Note: the PDK is modified. The flow below ran on IHP SG13G2 with a modified .lib file, in which the cells' delays, pin capacitances and power were randomly rescaled. The results are therefore not those of the original IHP SG13G2. The other PDK files (.lef, .gds, wire RC) are unchanged.

<file path="src/rtl/board_update_arbiter.sv">
// Board write arbiter: round-robin A/B cell writes gated to vertical blanking,
// plus a full-board clear sweep triggered by new_game.
module board_update_arbiter #(
    parameter int SIDE_MAX = 16,
    parameter int DATA_W   = 5
) (
    input  logic              clk,
    input  logic              rst,
    input  logic              vblnk,
    input  logic              new_game,
    input  logic [2:0]        board_size,
    input  logic              a_valid,
    input  logic [3:0]        a_row,
    input  logic [3:0]        a_col,
    input  logic [DATA_W-1:0] a_data,
    input  logic              b_valid,
    input  logic [3:0]        b_row,
    input  logic [3:0]        b_col,
    input  logic [DATA_W-1:0] b_data,
    output logic              a_ready,
    output logic              a_err,
    output logic              b_ready,
    output logic              b_err,
    output logic              wr_en,
    output logic [3:0]        wr_row,
    output logic [3:0]        wr_col,
    output logic [DATA_W-1:0] wr_data,
    output logic              busy
);
    localparam int CELLS = SIDE_MAX * SIDE_MAX;
    localparam int CNT_W = $clog2(CELLS);
    localparam logic [CNT_W-1:0] LAST_CELL = CNT_W'(CELLS - 1);
    localparam logic [CNT_W-1:0] SIDE_C    = CNT_W'(SIDE_MAX);

    typedef enum logic [1:0] {IDLE, CLEAR, WRITE} state_t;

    state_t             state;
    logic [CNT_W-1:0]   cnt;
    logic               last_a;

    logic               grant_b;
    logic [3:0]         sel_row, sel_col;
    logic [DATA_W-1:0]  sel_data;
    logic [5:0]         side;
    logic               legal, in_range;
    logic [CNT_W-1:0]   nxt_cnt;

    always_comb begin
        // On a tie the side that did not win last time gets the grant.
        grant_b  = b_valid && (!a_valid || last_a);
        sel_row  = grant_b ? b_row  : a_row;
        sel_col  = grant_b ? b_col  : a_col;
        sel_data = grant_b ? b_data : a_data;
        side     = {3'b000, board_size} * {3'b000, board_size};
        legal    = (board_size >= 3'd2) && (board_size <= 3'd4);
        in_range = legal && ({2'b00, sel_row} < side) && ({2'b00, sel_col} < side);
        nxt_cnt  = cnt + 1'b1;
    end

    always_ff @(posedge clk) begin
        if (rst) begin
            state   <= IDLE;
            cnt     <= '0;
            last_a  <= 1'b0;
            wr_en   <= 1'b0;
            wr_row  <= '0;
            wr_col  <= '0;
            wr_data <= '0;
            a_ready <= 1'b0;
            a_err   <= 1'b0;
            b_ready <= 1'b0;
            b_err   <= 1'b0;
            busy    <= 1'b0;
        end else begin
            wr_en   <= 1'b0;
            a_ready <= 1'b0;
            a_err   <= 1'b0;
            b_ready <= 1'b0;
            b_err   <= 1'b0;
            if (new_game) begin
                // Outputs present cell (0,0) in the first CLEAR cycle.
                state   <= CLEAR;
                cnt     <= '0;
                busy    <= 1'b1;
                wr_en   <= 1'b1;
                wr_row  <= '0;
                wr_col  <= '0;
                wr_data <= '0;
            end else begin
                case (state)
                    IDLE: begin
                        if (vblnk && (a_valid || b_valid)) begin
                            state   <= WRITE;
                            last_a  <= !grant_b;
                            wr_en   <= in_range;
                            a_ready <= !grant_b;
                            a_err   <= !grant_b && !in_range;
                            b_ready <= grant_b;
                            b_err   <= grant_b && !in_range;
                            if (in_range) begin
                                wr_row  <= sel_row;
                                wr_col  <= sel_col;
                                wr_data <= sel_data;
                            end
                        end
                    end
                    WRITE: state <= IDLE;
                    CLEAR: begin
                        if (cnt == LAST_CELL) begin
                            state <= IDLE;
                            busy  <= 1'b0;
                            cnt   <= '0;
                        end else begin
                            cnt     <= nxt_cnt;
                            wr_en   <= 1'b1;
                            wr_row  <= 4'(nxt_cnt / SIDE_C);
                            wr_col  <= 4'(nxt_cnt % SIDE_C);
                            wr_data <= '0;
                        end
                    end
                    default: state <= IDLE;
                endcase
            end
        end
    end
endmodule
</file>
<file path="config.mk">
export PLATFORM = ihp-sg13g2
export DESIGN_NAME = board_update_arbiter
export DESIGN_NICKNAME = d
export VERILOG_FILES = /design/src/rtl/board_update_arbiter.sv
export SDC_FILE = /design/constraint.sdc
export NUM_CORES = 1
export LEC_CHECK = 0
export BUFFER_PORTS_ARGS = -buffer_cell sg13g2_buf_2
export CORE_UTILIZATION = 50
export DETAILED_ROUTE_END_ITERATION = 16
export LIB_FILES = /design/modified/sg13g2_stdcell_typ_1p20V_25C.lib
export PLACE_DENSITY = 0.88
export SYNTH_ARGS = -nofsm -noshare
export SYNTH_HDL_FRONTEND = slang
export SYNTH_SLANG_ARGS = --single-unit
export TNS_END_PERCENT = 30
</file>
<file path="constraint.sdc">
create_clock -name clk -period 3.4 [get_ports clk]
set_clock_uncertainty 0.2 [all_clocks]
set_input_delay 0.68 -clock clk [delete_from_list [all_inputs] [get_ports clk]]
set_output_delay 0.68 -clock clk [all_outputs]
set_load 0.02 [all_outputs]
</file>
<file path="ihp-sg13g2_excerpts/config.mk">
# Excerpt of ihp-sg13g2/config.mk
# A value set with ?= is a default, which the design's own settings replace.
export DONT_USE_CELLS += \
sg13g2_lgcp_1 \
sg13g2_sighold \
sg13g2_slgcp_1 \
sg13g2_dfrbp_2
export IO_PLACER_V ?= Metal2
export IO_PLACER_H ?= Metal3
export CORE_MARGIN ?= 17.5
export PLACE_DENSITY ?= 0.65
export MIN_ROUTING_LAYER    ?= Metal2
export MAX_ROUTING_LAYER    ?= Metal5
</file>
<file path="ihp-sg13g2_excerpts/tech.lef">
# Excerpt of ihp-sg13g2/lef/sg13g2_tech.lef
LAYER Metal2
  TYPE ROUTING ;
  DIRECTION VERTICAL ;
  PITCH 0.48 ;
  WIDTH 0.20 ;
END Metal2
LAYER Metal3
  TYPE ROUTING ;
  DIRECTION HORIZONTAL ;
  PITCH 0.42 ;
  WIDTH 0.20 ;
END Metal3
LAYER Metal4
  TYPE ROUTING ;
  DIRECTION VERTICAL ;
  PITCH 0.48 ;
  WIDTH 0.20 ;
END Metal4
LAYER Metal5
  TYPE ROUTING ;
  DIRECTION HORIZONTAL ;
  PITCH 0.42 ;
  WIDTH 0.20 ;
END Metal5
# Excerpt of ihp-sg13g2/lef/sg13g2_stdcell.lef
SITE CoreSite
  CLASS CORE ;
  SIZE 0.48 BY 3.78 ;
END CoreSite
</file>
<file path="ihp-sg13g2_excerpts/setRC.tcl">
# Excerpt of ihp-sg13g2/setRC.tcl
# Resistance in kohm and capacitance in pF, per um of wire. Final timing uses extracted values instead.
set_layer_rc -layer Metal2 -resistance 2.53519E-03 -capacitance 1.69121E-04
set_layer_rc -layer Metal3 -resistance 1.54329E-03 -capacitance 1.82832E-04
set_layer_rc -layer Metal4 -resistance 6.31424E-04 -capacitance 1.66454E-04
set_layer_rc -layer Metal5 -resistance 6.84051E-04 -capacitance 8.57431E-05
set_wire_rc -signal -resistance 2.07259E-03 -capacitance 1.73072E-04
set_wire_rc -clock -resistance 2.48603E-03 -capacitance 1.44812E-04
</file>
<file path="ihp-sg13g2_excerpts/modified/cells.lib">
/* Modified .lib (not the original IHP SG13G2 values) */
/* An excerpt, not the whole library; the values are the modified ones that the flow read. It holds,
   for a selection of cell families, the type with the most instances after synthesis (run 1). It
   also covers part of the worst setup path after layout (run 1). Some of that path's arcs have
   their delay table, with only the index points near the path's slews and loads. Of an arc's
   conditions, only those that set its delay on the path are kept. Further tables are examples, with
   their first few index points only. Other cells, attributes and tables are omitted. */
/* /design/modified/sg13g2_stdcell_typ_1p20V_25C.lib (modified) */
library (sg13g2_stdcell_typ_1p20V_25C) {
  delay_model : table_lookup;
  capacitive_load_unit (1,pf);
  leakage_power_unit : "1pW";
  time_unit : "1ns";
  voltage_unit : "1V";
  nom_voltage : 1.2;
  power_lut_template (POWER_7x7ds1) {
    variable_1 : input_transition_time;
    variable_2 : total_output_net_capacitance;
  }
  lu_table_template (TIMING_DELAY_7x7ds1) {
    variable_1 : input_net_transition;
    variable_2 : total_output_net_capacitance;
  }
  power_lut_template (passive_POWER_7x1ds1) {
    variable_1 : input_transition_time;
  }
  cell (sg13g2_a21o_1) {
    area : 12.7008;
    pin (X) {
      direction : "output";
      function : "((A1*A2)+B1)";
      timing () {
        related_pin : "B1";
        timing_sense : positive_unate;
        timing_type : combinational;
        when : "(A1 * !A2)";
        cell_fall (TIMING_DELAY_7x7ds1) {
          index_1 ("0.0966, 0.174");
          index_2 ("0.001, 0.0234, 0.039, 0.0648");
          values ( \
            "0.113972, 0.174408, 0.208135, 0.26228", \
            "0.135927, 0.197776, 0.231683, 0.285989" \
          );
        }
      }
    }
    pin (A1) {
      direction : "input";
      capacitance : 0.00250017;
    }
    pin (A2) {
      direction : "input";
      capacitance : 0.00258275;
    }
    pin (B1) {
      direction : "input";
      capacitance : 0.0024211;
    }
  }
  cell (sg13g2_a21oi_1) {
    area : 9.072;
    cell_leakage_power : 172.86;
    pin (Y) {
      direction : "output";
      function : "!((A1*A2)+B1)";
    }
    pin (A1) {
      direction : "input";
      capacitance : 0.00277281;
    }
    pin (A2) {
      direction : "input";
      capacitance : 0.00280553;
    }
    pin (B1) {
      direction : "input";
      capacitance : 0.00264803;
    }
  }
  cell (sg13g2_a221oi_1) {
    area : 14.5152;
    pin (Y) {
      direction : "output";
      function : "!((A1*A2)+(B1*B2)+C1)";
      timing () {
        related_pin : "A1";
        timing_sense : negative_unate;
        timing_type : combinational;
        when : "(A2 * !B1 * !B2 * !C1)";
        cell_fall (TIMING_DELAY_7x7ds1) {
          index_1 ("0.0966, 0.174, 0.3294");
          index_2 ("0.001, 0.0234");
          values ( \
            "0.0813106, 0.179976", \
            "0.103899, 0.21578", \
            "0.137002, 0.273906" \
          );
        }
      }
    }
    pin (A1) {
      direction : "input";
      capacitance : 0.00272923;
    }
    pin (A2) {
      direction : "input";
      capacitance : 0.00276227;
    }
    pin (B1) {
      direction : "input";
      capacitance : 0.00269057;
    }
    pin (B2) {
      direction : "input";
      capacitance : 0.00277894;
    }
    pin (C1) {
      direction : "input";
      capacitance : 0.00262743;
    }
  }
  cell (sg13g2_a22oi_1) {
    area : 10.8486;
    pin (Y) {
      direction : "output";
      function : "!((A1*A2)+(B1*B2))";
      timing () {
        related_pin : "A2";
        timing_sense : negative_unate;
        timing_type : combinational;
        when : "(A1 * B1)";
        cell_rise (TIMING_DELAY_7x7ds1) {
          index_1 ("0.0186, 0.0966");
          index_2 ("0.001, 0.0234");
          values ( \
            "0.057094, 0.178718", \
            "0.0850366, 0.210134" \
          );
        }
      }
    }
    pin (A1) {
      direction : "input";
      capacitance : 0.00285532;
    }
    pin (A2) {
      direction : "input";
      capacitance : 0.00284803;
    }
    pin (B1) {
      direction : "input";
      capacitance : 0.00279484;
    }
    pin (B2) {
      direction : "input";
      capacitance : 0.00277416;
    }
  }
  cell (sg13g2_and2_1) {
    area : 9.072;
    cell_leakage_power : 196.782;
    pin (X) {
      direction : "output";
      function : "(A*B)";
      timing () {
        related_pin : "A";
        timing_sense : positive_unate;
        timing_type : combinational;
        cell_rise (TIMING_DELAY_7x7ds1) {
          index_1 ("0.0186, 0.0966, 0.174");
          index_2 ("0.001, 0.0234");
          values ( \
            "0.0570158, 0.116171", \
            "0.084699, 0.144691", \
            "0.102865, 0.163568" \
          );
        }
      }
    }
    pin (A) {
      direction : "input";
      capacitance : 0.00226288;
    }
    pin (B) {
      direction : "input";
      capacitance : 0.00225715;
    }
  }
  cell (sg13g2_buf_1) {
    area : 7.2576;
    cell_leakage_power : 114.73;
    pin (X) {
      direction : "output";
      function : "A";
    }
    pin (A) {
      direction : "input";
      capacitance : 0.00242183;
    }
  }
  cell (sg13g2_buf_2) {
    area : 9.072;
    pin (X) {
      direction : "output";
      function : "A";
      timing () {
        related_pin : "A";
        timing_sense : positive_unate;
        timing_type : combinational;
        cell_rise (TIMING_DELAY_7x7ds1) {
          index_1 ("0.0186, 0.0966");
          index_2 ("0.001, 0.0468");
          values ( \
            "0.0330803, 0.0744592", \
            "0.05517, 0.0971866" \
          );
        }
      }
    }
    pin (A) {
      direction : "input";
      capacitance : 0.00280261;
    }
  }
  cell (sg13g2_dfrbpq_1) {
    area : 48.9888;
    cell_leakage_power : 719.828;
    pin (Q) {
      direction : "output";
      function : "IQ";
      timing () {
        related_pin : "CLK";
        timing_sense : non_unate;
        timing_type : rising_edge;
        cell_rise (TIMING_DELAY_7x7ds1) {
          index_1 ("0.0186, 0.0966");
          index_2 ("0.001, 0.0234, 0.039");
          values ( \
            "0.0812822, 0.115209, 0.137733", \
            "0.100819, 0.135045, 0.15763" \
          );
        }
      }
    }
    pin (CLK) {
      direction : "input";
      capacitance : 0.0025758;
      internal_power () {
        rise_power (passive_POWER_7x1ds1) {
          index_1 ("0.0186, 0.0966");
          values ( \
            "0.0107154, 0.0103407" \
          );
        }
      }
    }
    pin (D) {
      direction : "input";
      capacitance : 0.00132025;
    }
    pin (RESET_B) {
      direction : "input";
      capacitance : 0.00473059;
    }
    ff (IQ,IQN) {
      clear : "RESET_B'";
      clocked_on : "CLK";
      next_state : "D";
    }
  }
  cell (sg13g2_inv_1) {
    area : 5.4432;
    cell_leakage_power : 74.3438;
    pin (Y) {
      direction : "output";
      function : "!(A)";
      timing () {
        related_pin : "A";
        timing_sense : negative_unate;
        timing_type : combinational;
        cell_rise (TIMING_DELAY_7x7ds1) {
          index_1 ("0.0186, 0.0966");
          index_2 ("0.001, 0.0234");
          values ( \
            "0.0129558, 0.053485", \
            "0.025095, 0.0802488" \
          );
        }
      }
    }
    pin (A) {
      direction : "input";
      capacitance : 0.00298215;
    }
  }
  cell (sg13g2_mux2_1) {
    area : 18.144;
    cell_leakage_power : 396.606;
    pin (X) {
      direction : "output";
      function : "(!S*A0)+(S*A1)";
      internal_power () {
        related_pin : "S";
        rise_power (POWER_7x7ds1) {
          index_1 ("0.0186, 0.0966");
          index_2 ("0.001, 0.0234, 0.039");
          values ( \
            "0.00762449, 0.00794419, 0.00796729", \
            "0.00754776, 0.00785125, 0.00790031" \
          );
        }
      }
    }
    pin (A0) {
      direction : "input";
      capacitance : 0.00244688;
    }
    pin (A1) {
      direction : "input";
      capacitance : 0.00253846;
    }
    pin (S) {
      direction : "input";
      capacitance : 0.00444427;
    }
  }
  cell (sg13g2_mux2_2) {
    area : 19.9584;
    pin (X) {
      direction : "output";
      function : "(!S*A0)+(S*A1)";
      timing () {
        related_pin : "S";
        timing_sense : positive_unate;
        timing_type : combinational;
        when : "(!A0 * A1)";
        cell_fall (TIMING_DELAY_7x7ds1) {
          index_1 ("0.0186, 0.0966");
          index_2 ("0.001, 0.0468");
          values ( \
            "0.0776154, 0.124859", \
            "0.096468, 0.143708" \
          );
        }
      }
    }
    pin (A0) {
      direction : "input";
      capacitance : 0.00243943;
    }
    pin (A1) {
      direction : "input";
      capacitance : 0.00253024;
    }
    pin (S) {
      direction : "input";
      capacitance : 0.00443712;
    }
  }
  cell (sg13g2_nand2_1) {
    area : 7.2576;
    cell_leakage_power : 125.931;
    pin (Y) {
      direction : "output";
      function : "!(A*B)";
    }
    pin (A) {
      direction : "input";
      capacitance : 0.00236646;
    }
    pin (B) {
      direction : "input";
      capacitance : 0.00244206;
    }
  }
  cell (sg13g2_nand3b_1) {
    area : 12.7008;
    pin (Y) {
      direction : "output";
      function : "!(!A_N*B*C)";
      timing () {
        related_pin : "B";
        timing_sense : negative_unate;
        timing_type : combinational;
        cell_fall (TIMING_DELAY_7x7ds1) {
          index_1 ("0.0186, 0.0966");
          index_2 ("0.001, 0.0234, 0.039");
          values ( \
            "0.0539822, 0.184723, 0.274315", \
            "0.0777868, 0.216901, 0.306938" \
          );
        }
      }
    }
    pin (A_N) {
      direction : "input";
      capacitance : 0.0018225;
    }
    pin (B) {
      direction : "input";
      capacitance : 0.00243793;
    }
    pin (C) {
      direction : "input";
      capacitance : 0.00245167;
    }
  }
  cell (sg13g2_nor2_1) {
    area : 7.2576;
    cell_leakage_power : 130.19;
    pin (Y) {
      direction : "output";
      function : "!(A+B)";
      timing () {
        related_pin : "A";
        timing_sense : negative_unate;
        timing_type : combinational;
        cell_rise (TIMING_DELAY_7x7ds1) {
          index_1 ("0.0186, 0.0966, 0.174");
          index_2 ("0.001, 0.0234");
          values ( \
            "0.0331388, 0.136604", \
            "0.0518324, 0.161192", \
            "0.0619897, 0.182645" \
          );
        }
      }
      internal_power () {
        related_pin : "B";
        rise_power (POWER_7x7ds1) {
          index_1 ("0.0186, 0.0966, 0.174");
          index_2 ("0.001, 0.0234");
          values ( \
            "0.00218997, 0.00259958", \
            "0.00210819, 0.00235125", \
            "0.00225926, 0.00232957" \
          );
        }
      }
    }
    pin (A) {
      direction : "input";
      capacitance : 0.00322312;
    }
    pin (B) {
      direction : "input";
      capacitance : 0.0030942;
    }
  }
  cell (sg13g2_o21ai_1) {
    area : 9.072;
    cell_leakage_power : 276.075;
    pin (Y) {
      direction : "output";
      function : "!((A1+A2)*B1)";
      timing () {
        related_pin : "A1";
        timing_sense : negative_unate;
        timing_type : combinational;
        cell_rise (TIMING_DELAY_7x7ds1) {
          index_1 ("0.0186, 0.0966");
          index_2 ("0.001, 0.0234, 0.039");
          values ( \
            "0.0501311, 0.16772, 0.248238", \
            "0.0715112, 0.192024, 0.272754" \
          );
        }
      }
    }
    pin (A1) {
      direction : "input";
      capacitance : 0.00316926;
    }
    pin (A2) {
      direction : "input";
      capacitance : 0.00314016;
    }
    pin (B1) {
      direction : "input";
      capacitance : 0.00301705;
    }
  }
  cell (sg13g2_or2_1) {
    area : 9.072;
    cell_leakage_power : 148.215;
    pin (X) {
      direction : "output";
      function : "(A+B)";
      timing () {
        related_pin : "A";
        timing_sense : positive_unate;
        timing_type : combinational;
        cell_rise (TIMING_DELAY_7x7ds1) {
          index_1 ("0.0186, 0.0966");
          index_2 ("0.001, 0.0234");
          values ( \
            "0.037202, 0.0807451", \
            "0.0617301, 0.105618" \
          );
        }
      }
    }
    pin (A) {
      direction : "input";
      capacitance : 0.0021725;
    }
    pin (B) {
      direction : "input";
      capacitance : 0.00202147;
    }
  }
  cell (sg13g2_tiehi) {
    area : 7.2576;
    cell_leakage_power : 73.7439;
    pin (L_HI) {
      direction : "output";
      function : "1";
    }
  }
  cell (sg13g2_xnor2_1) {
    area : 14.5152;
    cell_leakage_power : 231.773;
    pin (Y) {
      direction : "output";
      function : "!(A^B)";
    }
    pin (A) {
      direction : "input";
      capacitance : 0.00399147;
    }
    pin (B) {
      direction : "input";
      capacitance : 0.0036127;
    }
  }
  cell (sg13g2_xor2_1) {
    area : 14.5152;
    pin (X) {
      direction : "output";
      function : "(A^B)";
      timing () {
        related_pin : "A";
        timing_sense : positive_unate;
        timing_type : combinational;
        when : "!B";
        cell_rise (TIMING_DELAY_7x7ds1) {
          index_1 ("0.0186, 0.0966");
          index_2 ("0.001, 0.0234");
          values ( \
            "0.0395095, 0.113102", \
            "0.0597861, 0.133006" \
          );
        }
      }
    }
    pin (A) {
      direction : "input";
      capacitance : 0.00407914;
    }
    pin (B) {
      direction : "input";
      capacitance : 0.00364628;
    }
  }
}
</file>
(results with the modified .lib)
Yosys cells after proc, flatten, opt, wreduce, memory -nomap -nowiden
Index checks and enable logic that the tools add are counted.

Flip-flop bits (word level): 30. Bits in latches: 0. Bits in writable memories: 0. ROM bits: 0. Bits of input ports: 35. Output and inout bits: 19. Logic and storage cells: 80. Memories kept: 0.

Add/subtract/negate cells: 1. Multipliers: 1. Div/mod/pow operators: 0. Order comparisons: 4. Equality and inequality tests: 8. Shifts and indexed selects: 0. Multiplexer cells: 27. Bitwise operators: 3. Reduce and logical (&&, ||, !) cells: 23.

Operator list (count): 2-to-1 mux 4 bit (8); 2-to-1 mux 5 bit (4); one-hot mux 4 bit (2 select lines) (2); < comparator 4 x 6 -> 1 bit (2); one-hot mux 5 bit (2 select lines) (1); adder 8 x 1 -> 8 bit, second input constant (1); equality test 8 bit, second input constant (1); 2-to-1 mux 8 bit (1); != test 2 bit, second input constant (4); logical AND 1 bit (7); 2-to-1 mux 1 bit (7); multiplier 3 x 3 -> 6 bit (1); != test 3 bit, second input constant (2); AND reduction 2 bit (3); nonzero test 2 bit (3); 2-to-1 mux 2 bit (2); one-hot mux 2 bit (2 select lines) (1); AND reduction 4 bit (1); OR reduction 4 bit (1); >= comparator 3 x 2 -> 1 bit, second input constant (1); less-or-equal comparator 3 bit, second input constant (1); zero test 1 bit (3); NOT 1 bit (3); AND reduction 3 bit (1); other kinds (5) (6).

Logic depth before layout (Yosys ltp)
Gate-level depths: netlist (run 1).

Depth after elaboration: 10. Depth in mapped cells: 8. Depth with buffers taken out: 6.

Least setup slack after synthesis (run 1)
OpenSTA, ideal clock, no wires.

Kind: in2reg. Start point: in a_valid. End point: reg wr_row[3]. Arrival time: 1.288 ns. Data required time: 3.139 ns. Setup slack: 1.851 ns. Cell stages on the path: 8. Path buffers: 2. Cells stage by stage: nand2b_1 -> a21oi_1 -> a22oi_1 -> o21ai_1 -> a21o_1 -> buf_4 -> buf_16 -> mux2_1.

Cells in the longest elaborated chain, start to end: 9. Elaborated cells between the ends (all ways): 17. Those cells by class: 2 x order compare; 2 x eq/ne; 5 x mux; 8 x reduce/logical.

RTL lines: from (decl) (RTL line 12) `input logic a_valid,`; zero test 1 bit (RTL line 50) `grant_b = b_valid && (!a_valid || last_a);`; logical OR 1 bit (RTL line 50); logical AND 1 bit (RTL line 50); 2-to-1 mux 4 bit (RTL line 51) `sel_row = grant_b ? b_row : a_row;`; < comparator 4 x 6 -> 1 bit (RTL line 56) `in_range = legal && ({2'b00, sel_row} < side) && ({2'b00, sel_col} < side);`; logical AND 1 bit (2 in series) (RTL line 56); != test 2 bit (no source line); AND reduction 4 bit (no source line); to (signal assigned) (RTL line 101) `wr_row <= sel_row;`; to (signal assigned) (RTL line 116) `wr_row <= 4'(nxt_cnt / SIDE_C);`; to (decl) (RTL line 25) `output logic [3:0] wr_row,`.

Several ways; a longest one is shown, not always the timed one. The select of a mux whose other input is x is not followed. A chain may end at the register's enable or synchronous reset.

Final worst setup path (run 1)
Start point: in board_size[1]. End point: reg wr_row[2].

Cells in the longest elaborated chain, start to end: 6. Elaborated cells between the ends (all ways): 10. Those cells by class: 1 x mul; 4 x order compare; 1 x eq/ne; 4 x reduce/logical.

RTL lines: from (decl) (RTL line 11) `input logic [2:0] board_size,`; multiplier 3 x 3 -> 6 bit (tied with other cells) (RTL line 54) `side = {3'b000, board_size} * {3'b000, board_size};`; < comparator 4 x 6 -> 1 bit / logical AND 1 bit (equally long branches) (RTL line 56, 55); logical AND 1 bit (RTL line 56); logical AND 1 bit * (RTL line 56); != test 2 bit (no source line) *; AND reduction 4 bit (no source line) *.

Every way passes the cells marked *; elsewhere a longest branch is shown, timed or not.

The excerpt's cells in the synthesized netlist (run 1)
Instances and area: nor2_1 (count 33, area 239.5 um^2); dfrbpq_1 (count 30, area 1469.7 um^2); nand2_1 (count 19, area 137.9 um^2); mux2_1 (count 17, area 308.4 um^2); a21oi_1 (count 17, area 154.2 um^2); and2_1 (count 13, area 117.9 um^2); xnor2_1 (count 9, area 130.6 um^2); xor2_1 (count 7, area 101.6 um^2); buf_1 (count 7, area 50.8 um^2); or2_1 (count 6, area 54.4 um^2); inv_1 (count 6, area 32.7 um^2); a22oi_1 (count 5, area 54.2 um^2); mux2_2 (count 4, area 79.8 um^2); nand3b_1 (count 4, area 50.8 um^2); o21ai_1 (count 4, area 36.3 um^2); a221oi_1 (count 2, area 29.0 um^2); a21o_1 (count 1, area 12.7 um^2); tiehi (count 1, area 7.3 um^2); other types (11) (count 26, area 304.8 um^2); all cells (count 211, area 3372.8 um^2).

Slew, load and delay along the final worst setup path (run 1)
With extracted wires. A load is pins plus wire; the timer also models wire resistance, so a delay can differ from the table's value at that load.

Kind: in2reg. Input arrival: 0.6800 ns.

Arc by arc: buf_2 (arc A to X, edge in and out rise to rise, wire delay to the input 0.0000 ns, slew at the input 0.0001 ns, fanout 5, output load 0.0216 pF, arc delay 0.0462 ns, arrival at the output 0.7262 ns); xor2_1 (arc A to X, edge in and out rise to rise, wire delay to the input 0.0004 ns, slew at the input 0.0314 ns, fanout 4, output load 0.0158 pF, arc delay 0.0914 ns, arrival at the output 0.8180 ns); nand3b_1 (arc B to Y, edge in and out rise to fall, wire delay to the input 0.0001 ns, slew at the input 0.0843 ns, fanout 1, output load 0.0034 pF, arc delay 0.0886 ns, arrival at the output 0.9067 ns); a22oi_1 (arc A2 to Y, edge in and out fall to rise, wire delay to the input 0.0000 ns, slew at the input 0.0582 ns, fanout 2, output load 0.0135 pF, arc delay 0.1398 ns, arrival at the output 1.0466 ns); a221oi_1 (arc A1 to Y, edge in and out rise to fall, wire delay to the input 0.0002 ns, slew at the input 0.1359 ns, fanout 1, output load 0.0073 pF, arc delay 0.1225 ns, arrival at the output 1.1693 ns); a21o_1 (arc B1 to X, edge in and out fall to fall, wire delay to the input 0.0001 ns, slew at the input 0.0977 ns, fanout 7, output load 0.0363 pF, arc delay 0.2023 ns, arrival at the output 1.3717 ns); buf_1 (arc A to X, edge in and out fall to fall, wire delay to the input 0.0005 ns, slew at the input 0.1146 ns, fanout 8, output load 0.0401 pF, arc delay 0.1086 ns, arrival at the output 1.4809 ns); mux2_2 (arc S to X, edge in and out fall to fall, wire delay to the input 0.0002 ns, slew at the input 0.0764 ns, fanout 1, output load 0.0021 pF, arc delay 0.0927 ns, arrival at the output 1.5738 ns).

Arrival time: 1.5738 ns. Data required time: 3.2601 ns. Setup slack: 1.6863 ns.

(results with the modified .lib)
==> metrics.md, run 1 <==
| Metric | Value |
|---|---|
| Status | `completed` |
| Peak supply drop | `between 1 and 1.5 mV` |
| Clk root buf | `buf_4` |
| Placed Area | `about 0.004 sq mm` |
| DRC | `0` |
| Routability cong. | `~0.5` |
| Final layout net count | `346` |
| Cell area after synthesis | `0.00337 sq mm` |
| CP Launch Point | `board_size[1]` |
| WP data required | `approximately 3.3 ns` |
| Xor-xnor portion of the synthesized cell area | `6.89%` |
| R2R Path End | `wr_row[2]` |
| I/O pin count | `between 50 and 60` |
| Tmin final | `around 1.7 ns` |
| WP data arrival | `1.57 ns` |
| CTS tree | `done` |
| Worst-margin pin slew | `0.314 ns` |
| Final ANT Viol Nets | `0` |
| Max-slew violation count | `0` |
| DRT Pass-1 Iters | `4` |
| Yosys top cell by area | `dfrbpq_1` |
| Synth cell types | `29` |
| Clk slew on worst S/H paths | `0.02 ns` |
| # Taps | `0` |
| Dominant cells by area after synthesis | `dfrbpq_1, mux2_1, nor2_1` |
| Setup Viol. Count Final | `0` |
| Period utilization | `50.4%` |
| Die area | `0.0137 sq mm` |
| GR Overflow Total | `0` |
| Hold Path Class | `flip-flop to flip-flop` |
| Routed Wire Length | `~7.0 mm` |
| Chip width | `roughly 120 microns` |
| Yosys top cell area share | `43.6%` |
| 1st-iter DRT viols | `77` |
| MaxCap Viol Count | `0` |
| Via density | `5.42` |
| Layout Utilization | `approximately two thirds` |
| Clock Latency Late Sink | `0.12 ns` |
| Largest net degree at the start of global routing | `9` |
| Crit start category | `input pin` |
| Fin Hold WS | `0.00116 ns` |
| Avg Inst Size Synth | `16.0 sq um` |
| Antenna Cells | `0` |
| Compound-cell area share of the yosys netlist | `8.92%` |
| Global-route wire length before repair | `10.8 mm` |
| Top-count cell post-synth | `nor2_1` |
| Yosys synthesis warning count | `1` |
| Vias in the first global route | `approximately 1.7k` |
| Core region area | `0.00648 sq mm` |
| Starting density of the core | `between 50% and 60%` |
| Setup TNS | `0 ns` |
| RR Startpoint | `cnt[2]` |
| Worst slew margin | `87.5%` |
| WS Path Type | `input pin to flip-flop` |
| Hold Fails Final Rpt | `0` |
| Ys flop type | `dfrbpq_1` |
| RSZ-0062 raised after global routing | `no` |
| Initial antenna violation count | `0` |
| Crit Path Max Fanout | `8` |
| Simple-Gate Fraction of Synth Area | `24.6%` |
| Post-CTS setup buffers | `0` |
| CTS max path bufs | `2` |
| Total number of vias | `1685` |
| Design area | `roughly 0.0043 sq mm` |
| CTS buffer count | `9` |
| Area added between synthesis and finish | `27.5%` |
| Fmax | `0.584 GHz` |
| #FFs+latches synth | `30` |
| Wire per inst | `~22 microns` |
| Critical Path Sink Type | `flip-flop` |
| Synth cell count leaders | `nor2_1, dfrbpq_1, nand2_1` |
| GRT Overall Usage | `about 7.3%` |
| Max-fanout violation count | `0` |
| Mux contribution to synthesized area | `11.5%` |
| Layout fillers | `342` |
| Final HPWL DP | `5.49 mm` |
| Flop-to-flop setup slack | `1.97 ns` |
| Row Count | `21` |
| P_leak | `202 nW` |
| H-tree depth | `3` |
| Gate count after technology mapping | `211` |
| Layout cell share with drive strength beyond 1 | `22.8%` |
| Power Dens Cells | `179 mW/mm^2` |
| DIE HEIGHT | `117 microns` |
| Worst Setup EP | `wr_row[2]` |
| Largest family of logic cells by synthesized area | `simple AND/OR/NAND/NOR gates` |
| Reg2Reg Depth | `7` |
| Number of port buffers | `53` |
| Clock Sinks | `30` |
| Sequential area share after synthesis | `43.6%` |
worst min-delay path by stage:
stage          startpoint     end  cells past startpoint
2_1_floorplan      cnt[4]  cnt[4]                      2
3_3_place_gp       cnt[4]  cnt[4]                      2
3_5_place_dp       cnt[4]  cnt[4]                      2
4_1_cts            cnt[5]  cnt[5]                      3
5_1_grt            cnt[5]  cnt[5]                      3
6_report           cnt[5]  cnt[5]                      3
per-stage QoR:
| step | power, mW | cells | setup WS, ns |
|---|---|---|---|
| 2_1_floorplan | 0.541 | 240 | 1.85 |
| 3_3_place_gp | 0.567 | 291 | 1.63 |
| 3_5_place_dp | 0.569 | 291 | 1.59 |
| 4_1_cts | 0.775 | 311 | 1.71 |
| 5_1_grt | 0.804 | 311 | 1.63 |
| 6_report | 0.771 | 311 | 1.69 |
cell usage in the layout (no fill, tap or decap), types with 6 or more instances in the layout:
master	count
buf_2	55
nor2_1	33
dfrbpq_1	30
tiehi	30
nand2_1	19
a21oi_1	17
mux2_1	17
and2_1	13
xnor2_1	9
buf_4	9
dlygate4sd3_1	9
xor2_1	7
buf_1	7
inv_1	6
or2_1	6
worst max-delay path, cell delays in order:
cell and delay (ns):
buf_2 0.05, xor2_1 0.09, nand3b_1 0.09, a22oi_1 0.14, a221oi_1 0.12, a21o_1 0.20
buf_1 0.11, mux2_2 0.09
final cells by class:
cell class / instances / area [sq um] / share of cell area [%]
inverters: 6 / 32.7 / 0.759
clock buffers: 11 / 149 / 3.46
multi-input cells: 165 / 1750 / 40.8
repair buffers: 69 / 679 / 15.8
tie cells: 30 / 218 / 5.06
flip-flops and latches: 30 / 1470 / 34.2
power by group:
part | total (mW) | internal, mW | switching, mW
sequential | 0.479 | 0.476 | 0.00294
clock | 0.201 | 0.120 | 0.0804
combinational | 0.0918 | 0.0425 | 0.0492
layer usage:
layer   global-route usage, %  routed length (microns)
Metal5                      0                        0
Metal4                  0.174                      285
Metal3                   10.6                     2800
Metal2                   19.6                     3870
cell families (layout without fill, tap and decap cells):
kind of cell,count (synthesis),in the layout
AOI/OAI and AO/OA,30,30
xor gates and xnor gates,16,16
buffers and inverters,15,86
DFF,30,30
muxes,21,21
other,1,30
and+or+nand+nor,98,98
repair_timing:
action,CTS,global route
gates resized for setup,0,0
endpoints found under the hold margin,9,0
hold buffers,9,0
setup endpoints to repair,0,0
state kept, by name, summed over array words and instances, names as in the netlist:
name	cells
wr_row	4
wr_data	5
wr_col	4
b_ready	1
last_a	1
busy	1
wr_en	1
a_err	1
cnt	8
state	2
a_ready	1
b_err	1
Note: power is estimated with default switching activity, not from simulation.
==> run 2, diff against run 1 <==
--- a/config.mk
+++ b/config.mk
@@ -6,10 +6,10 @@
 export NUM_CORES = 1
 export LEC_CHECK = 0
 export BUFFER_PORTS_ARGS = -buffer_cell sg13g2_buf_2
-export CORE_UTILIZATION = 50
+export CORE_UTILIZATION = 49
 export DETAILED_ROUTE_END_ITERATION = 16
 export LIB_FILES = /design/modified/sg13g2_stdcell_typ_1p20V_25C.lib
-export PLACE_DENSITY = 0.88
+export PLACE_DENSITY = 0.9
 export SYNTH_ARGS = -nofsm -noshare
 export SYNTH_HDL_FRONTEND = slang
 export SYNTH_SLANG_ARGS = --single-unit
==> constraint.sdc (replaced) <==
create_clock -name clk -period 1.5 [get_ports clk]
set_clock_uncertainty 0.2 [all_clocks]
set_input_delay 0.3 -clock clk [delete_from_list [all_inputs] [get_ports clk]]
set_output_delay 0.3 -clock clk [all_outputs]
set_load 0.02 [all_outputs]
(results with the modified .lib)
==> run 2 against run 1 <==
Worst setup slack lost 1.5 ns. Design area grew 0.30%. Hold slack gained 0.0030 ns. Count of clock-buffer cells in the layout is the same. Critical endpoint is now wr_row[1]. Sequential share of layout area shrank 0.10 points. Flip-flop and latch count is the same. Highest routed layer unchanged. Largest cell class unchanged. Power grew 130%.
==> metrics.md, run 2 (synthesis results as in run 1) <==
| Metric | Value |
|---|---|
| Status | `completed` |
| Max-slew violation count | `0 (unchanged)` |
| Antenna Cells | `0 (unchanged)` |
| Max reg flops | `8 (unchanged)` |
| Hold Path Class | `flip-flop to flip-flop` |
| DRC | `0 (unchanged)` |
| Final HPWL DP | `5.56 mm (+1.2%)` |
| WP data required | `1.36 ns (-1.90 ns)` |
| Setup Viol. Count Final | `0 (unchanged)` |
| CP cell instances | `buf_2 > xor2_1 > nand3b_1 > a22oi_1 > a221oi_1 > a21o_1 > buf_4 > mux2_2` |
| Cells after DPL | `294 (+1.0%)` |
| Worst-margin pin slew | `0.233 ns (-0.0813 ns)` |
| Core region area | `0.00655 sq mm (+1.2%)` |
| Tmin final | `1.28 ns` |
| 1st-iter DRT viols | `74 (-3.9%)` |
| DRT Pass-1 Iters | `4 (unchanged)` |
| Crit start category | `input pin` |
| Post_cts resized | `0 (unchanged)` |
| Critical Path Slowest Stage Cell | `a21o_1` |
| Final ANT Viol Nets | `0 (unchanged)` |
| WS Path Type | `input pin to flip-flop` |
| Post-Layout Cell Count | `313 (+0.64%)` |
| Area added between synthesis and finish | `27.9%` |
| CTS max path bufs | `2 (unchanged)` |
| Max-fanout violation count | `0 (unchanged)` |
| Total number of vias | `1713 (+1.7%)` |
| Row Count | `21 (unchanged)` |
| Routability cong. | `0.509 (+2.8%)` |
| Critical Path Sink Type | `flip-flop` |
| Starting density of the core | `51.5% (-0.61 points)` |
| Final layout net count | `348 (+0.58%)` |
| Peak supply drop | `2.62 mV (+91%)` |
| Clock Sinks | `30 (unchanged)` |
| Power Dens Cells | `407 mW/mm^2 (+130%)` |
| Chip width | `118 microns (+0.71%)` |
| Crit Path Max Fanout | `8 (unchanged)` |
| Worst slew margin | `90.7% (+3.2 points)` |
| Slowest cell delay on critical path | `0.20 ns (about the same)` |
| Wire per inst | `22.2 microns (-0.77%)` |
| GR Overflow Total | `0 (unchanged)` |
| Initial antenna violation count | `0 (unchanged)` |
| MaxCap Viol Count | `0 (unchanged)` |
| Most frequent cells in the layout | `buf_2, nor2_1, dfrbpq_1, tiehi, nand2_1` |
| Number of port buffers | `53 (unchanged)` |
| Hold Fails Final Rpt | `0 (unchanged)` |
| WP data arrival | `1.14 ns (-0.43 ns)` |
| Clock Latency Late Sink | `0.12 ns (about the same)` |
| Clk slew on worst S/H paths | `0.02 ns (about the same)` |
| I/O pin count | `54 (unchanged)` |
| Layout fillers | `323 (-5.6%)` |
| Via density | `5.47 (+1.0%)` |
| Fmax | `0.780 GHz` |
| Layout cell share with drive strength beyond 1 | `23.0% (+0.17 points)` |
| Register area | `0.00147 sq mm (unchanged)` |
| Hold_buf cts | `8 (-1)` |
| Routed Wire Length | `6.95 mm (-0.13%)` |
| WP buf/inv | `2 (unchanged)` |
| CTS tree | `done` |
| DIE HEIGHT | `118 microns (+0.71%)` |
| Largest regs | `cnt: 8 flops, wr_data: 5 flops` |
| Setup TNS | `0 ns (unchanged)` |
| Cell family with most CP delay | `compound AO/OA/AOI/OAI gates` |
| CTS buffer count | `9 (unchanged)` |
| Largest net degree at the start of global routing | `9 (unchanged)` |
| GRT Overall Usage | `7.37% (+0.077 points)` |
| RSZ-0062 raised after global routing | `no` |
| Fin Hold WS | `0.00417 ns (+0.00301 ns)` |
| Commonest non-fill, non-tap cell in the layout | `buf_2` |
| Area of the multi-input gates | `0.00175 sq mm (unchanged)` |
| Period utilization | `85.5%` |
| P_leak | `215 nW (+6.3%)` |
| Post-CTS setup buffers | `0 (unchanged)` |
| Vias in the first global route | `1777 (+2.0%)` |
| Largest register by flop count | `cnt` |
| Global-route wire length before repair | `11.2 mm (+3.1%)` |
| # Taps | `0 (unchanged)` |
| Clk root buf | `buf_4` |
| H-tree depth | `3 (unchanged)` |
| Die area | `0.0139 sq mm (+1.4%)` |
## run 2: cell count changes in the layout (fill, tap and decap cells not counted), sizes merged
cell,delta
buf,+3
dlygate4sd3,-1
## run 2: final timing paths
kind         depth (start not counted)   endpoint     startpoint  slack, ns
max                                  8  wr_row[1]  board_size[1]       0.22
min                                  2     cnt[1]         cnt[1]      0.004
max reg2reg                          7  wr_row[1]         cnt[1]       0.23
min reg2reg                          2     cnt[1]         cnt[1]      0.004
## run 2: final cells by class
class,count,area share (%)
multi-input combinational,165,40.6
timing repair buffer,71,16.0
sequential,30,34.1
tie,30,5.05
inverter,6,0.757
clock buffer,11,3.45
## run 2: routing by layer
metal	vias to the layer above	share of wire, %	track usage (%)	wire [microns]
Metal5	-	0	0	0
Metal4	0	6.5	0.171	455
Metal1	903	-	-	-
Metal2	741	51	19.8	3560
Metal3	69	42	10.7	2940
## run 2: worst min-delay path, cell delays in order, from the launching register on
cell and delay (ns):
dfrbpq_1 0.11, xor2_1 0.05, nor2_1 0.03
## run 2: through the flow
stage,instance area [sq um],worst slack [ns],power (mW),utilization (%)
finish,4310,0.218,1.76,65.8
global route,4310,0.132,1.83,65.8
CTS,4310,0.233,1.77,65.8
detailed placement,4030,0.111,1.29,61.5
global placement,4030,0.161,1.29,61.5
floorplan,3580,0.331,1.23,-
## run 2: power breakdown
group	switching (mW)	internal [mW]
Combinational	0.110	0.0996
Sequential	0.00650	1.08
Clock	0.188	0.272
Total	0.304	1.45
==> run 3, diff against run 2 <==
--- a/config.mk
+++ b/config.mk
@@ -9,6 +9,7 @@
 export CORE_UTILIZATION = 49
 export DETAILED_ROUTE_END_ITERATION = 16
 export LIB_FILES = /design/modified/sg13g2_stdcell_typ_1p20V_25C.lib
+export MAX_ROUTING_LAYER = Metal4
 export PLACE_DENSITY = 0.9
 export SYNTH_ARGS = -nofsm -noshare
 export SYNTH_HDL_FRONTEND = slang
(results with the modified .lib)
==> run 3 against run 2 <==
Via count decreased by 0.53%. Sequential share of layout area unchanged. Clock power about the same. Hold slack got worse by 0.0019 ns. Critical path type unchanged.
==> metrics.md, run 3 (synthesis results as in run 1) <==
| Metric | Value |
|---|---|
| Register area | `0.00147 sq mm (unchanged)` |
| Commonest non-fill, non-tap cell in the layout | `buf_2` |
| Hold Fails Final Rpt | `0 (unchanged)` |
| I/O pin count | `54 (unchanged)` |
| Max reg flops | `8 (unchanged)` |
| Flop-to-flop setup slack | `0.22 ns (about the same)` |
| P_leak | `215 nW (unchanged)` |
| R2R Path End | `wr_row[1]` |
| MaxCap Viol Count | `0 (unchanged)` |
| Vias in the first global route | `1794 (+0.96%)` |
| Status | `completed` |
| Power Dens Cells | `407 mW/mm^2 (about the same)` |
| WP data required | `1.36 ns (about the same)` |
| WS Path Type | `input pin to flip-flop` |
| 1st-iter DRT viols | `83 (+12%)` |
| Peak supply drop | `2.62 mV (about the same)` |
| CTS buffer count | `9 (unchanged)` |
| Largest net degree at the start of global routing | `9 (unchanged)` |
| # Taps | `0 (unchanged)` |
| Layout fillers | `323 (unchanged)` |
| Worst slew margin | `91.2% (+0.49 points)` |
| DRC | `0 (unchanged)` |
| CP Launch Point | `board_size[1]` |
| Worst-margin pin slew | `0.220 ns (-0.0122 ns)` |
| RR Startpoint | `cnt[1]` |
| Clock Latency Late Sink | `0.12 ns (about the same)` |
| Clock Sinks | `30 (unchanged)` |
| WP data arrival | `1.15 ns (about the same)` |
| Reg2Reg Depth | `7 (unchanged)` |
| Most frequent cells in the layout | `buf_2, nor2_1, dfrbpq_1, tiehi, nand2_1` |
| H-tree depth | `3 (unchanged)` |
| Setup TNS | `0 ns (unchanged)` |
| Row Count | `21 (unchanged)` |
| Clk root buf | `buf_4` |
| Max-slew violation count | `0 (unchanged)` |
| Period utilization | `85.7% (+0.25 points)` |
| Routed Wire Length | `6.96 mm (+0.13%)` |
| Starting density of the core | `51.5% (unchanged)` |
| Critical Path Sink Type | `flip-flop` |
| Antenna Cells | `0 (unchanged)` |
| Final layout net count | `348 (unchanged)` |
| GRT Overall Usage | `10.3% (+2.9 points)` |
| Area added between synthesis and finish | `27.9% (unchanged)` |
| Max-fanout violation count | `0 (unchanged)` |
| Initial antenna violation count | `0 (unchanged)` |
| Hold depth | `2 (unchanged)` |
| Clk slew on worst S/H paths | `0.02 ns (about the same)` |
| Largest regs | `cnt: 8 flops, wr_data: 5 flops` |
| Core region area | `0.00655 sq mm (unchanged)` |
| Final ANT Viol Nets | `0 (unchanged)` |
| Fmax | `0.778 GHz (-0.30%)` |
| Area of the multi-input gates | `0.00175 sq mm (unchanged)` |
| Layout cell share with drive strength beyond 1 | `23.0% (unchanged)` |
| CTS tree | `done` |
| Routability cong. | `0.633 (+24%)` |
| Hold Path Class | `flip-flop to flip-flop` |
| Placed Area | `0.00403 sq mm (unchanged)` |
| GR Overflow Total | `0 (unchanged)` |
| Chip width | `118 microns (unchanged)` |
| DIE HEIGHT | `118 microns (unchanged)` |
| RSZ-0062 raised after global routing | `no` |
| CTS max path bufs | `2 (unchanged)` |
| Total number of vias | `1704 (-0.53%)` |
| Largest register by flop count | `cnt` |
| Hold Path Sink | `cnt[1]` |
| Design area | `0.00431 sq mm (unchanged)` |
| Post_cts resized | `0 (unchanged)` |
| Via density | `5.44 (-0.53%)` |
| DRT Pass-1 Iters | `4 (unchanged)` |
| Final HPWL DP | `5.56 mm (unchanged)` |
| Global-route wire length before repair | `11.2 mm (+0.20%)` |
| Hold Startpoint | `cnt[1]` |
| Number of port buffers | `53 (unchanged)` |
| Setup Viol. Count Final | `0 (unchanged)` |
| Die area | `0.0139 sq mm (unchanged)` |
| Crit start category | `input pin` |
| Crit Path Max Fanout | `8 (unchanged)` |
| Tmin final | `1.29 ns (+0.00380 ns)` |
| Wire per inst | `22.2 microns (+0.13%)` |
run 3: report_power, final:
group | internal (mW) | switching [mW]
logic | 0.0996 | 0.111
registers | 1.08 | 0.00652
clock network | 0.272 | 0.189
total | 1.45 | 0.306
run 3: worst max-delay path by stage:
stage                endpoint  slack [ns]  cells after the start
finish              wr_row[1]        0.21                      8
global route        wr_row[1]        0.13                      8
global placement    wr_row[2]        0.16                      8
floorplan           wr_row[3]        0.33                      8
detailed placement  wr_row[1]        0.11                      8
CTS                 wr_row[1]        0.23                      8
run 3: per-layer routing:
| metal | wire, microns | global-route usage [%] |
|---|---|---|
| Metal3 | 2900 | 10.6 |
| Metal2 | 3750 | 20.0 |
| Metal4 | 312 | 0.171 |
| Metal5 | 0 | - |
run 3: per-stage QoR:
step	util [%]	hold slack (ns)	cells	total power, mW	setup slack, ns
final	65.8	0.00231	313	1.76	0.214
after global placement	61.5	-0.0362	294	1.29	0.161
after floorplan	-	-0.0448	240	1.23	0.331
after global routing	65.8	0.0188	313	1.83	0.132
after CTS	65.8	0.00308	313	1.77	0.233
after detailed placement	61.5	-0.0279	294	1.29	0.111
run 3: worst max-delay path: stages:
cell and delay [ns]:
buf_2 0.05, xor2_1 0.09, nand3b_1 0.10, a22oi_1 0.13, a221oi_1 0.11, a21o_1 0.20, buf_4 0.08, mux2_2 0.08
run 3: area by class of cell:
type | instances | share of cell area, %
Inverter | 6 | 0.757
Multi-Input combinational cell | 165 | 40.6
Tie cell | 30 | 5.05
Sequential cell | 30 | 34.1
Timing Repair Buffer | 71 | 16.0
Clock buffer | 11 | 3.45
run 3: timing repair:
action                                 CTS  global route
hold buffers                             8             0
endpoints found under the hold margin    8             0
setup buffers                            0             0
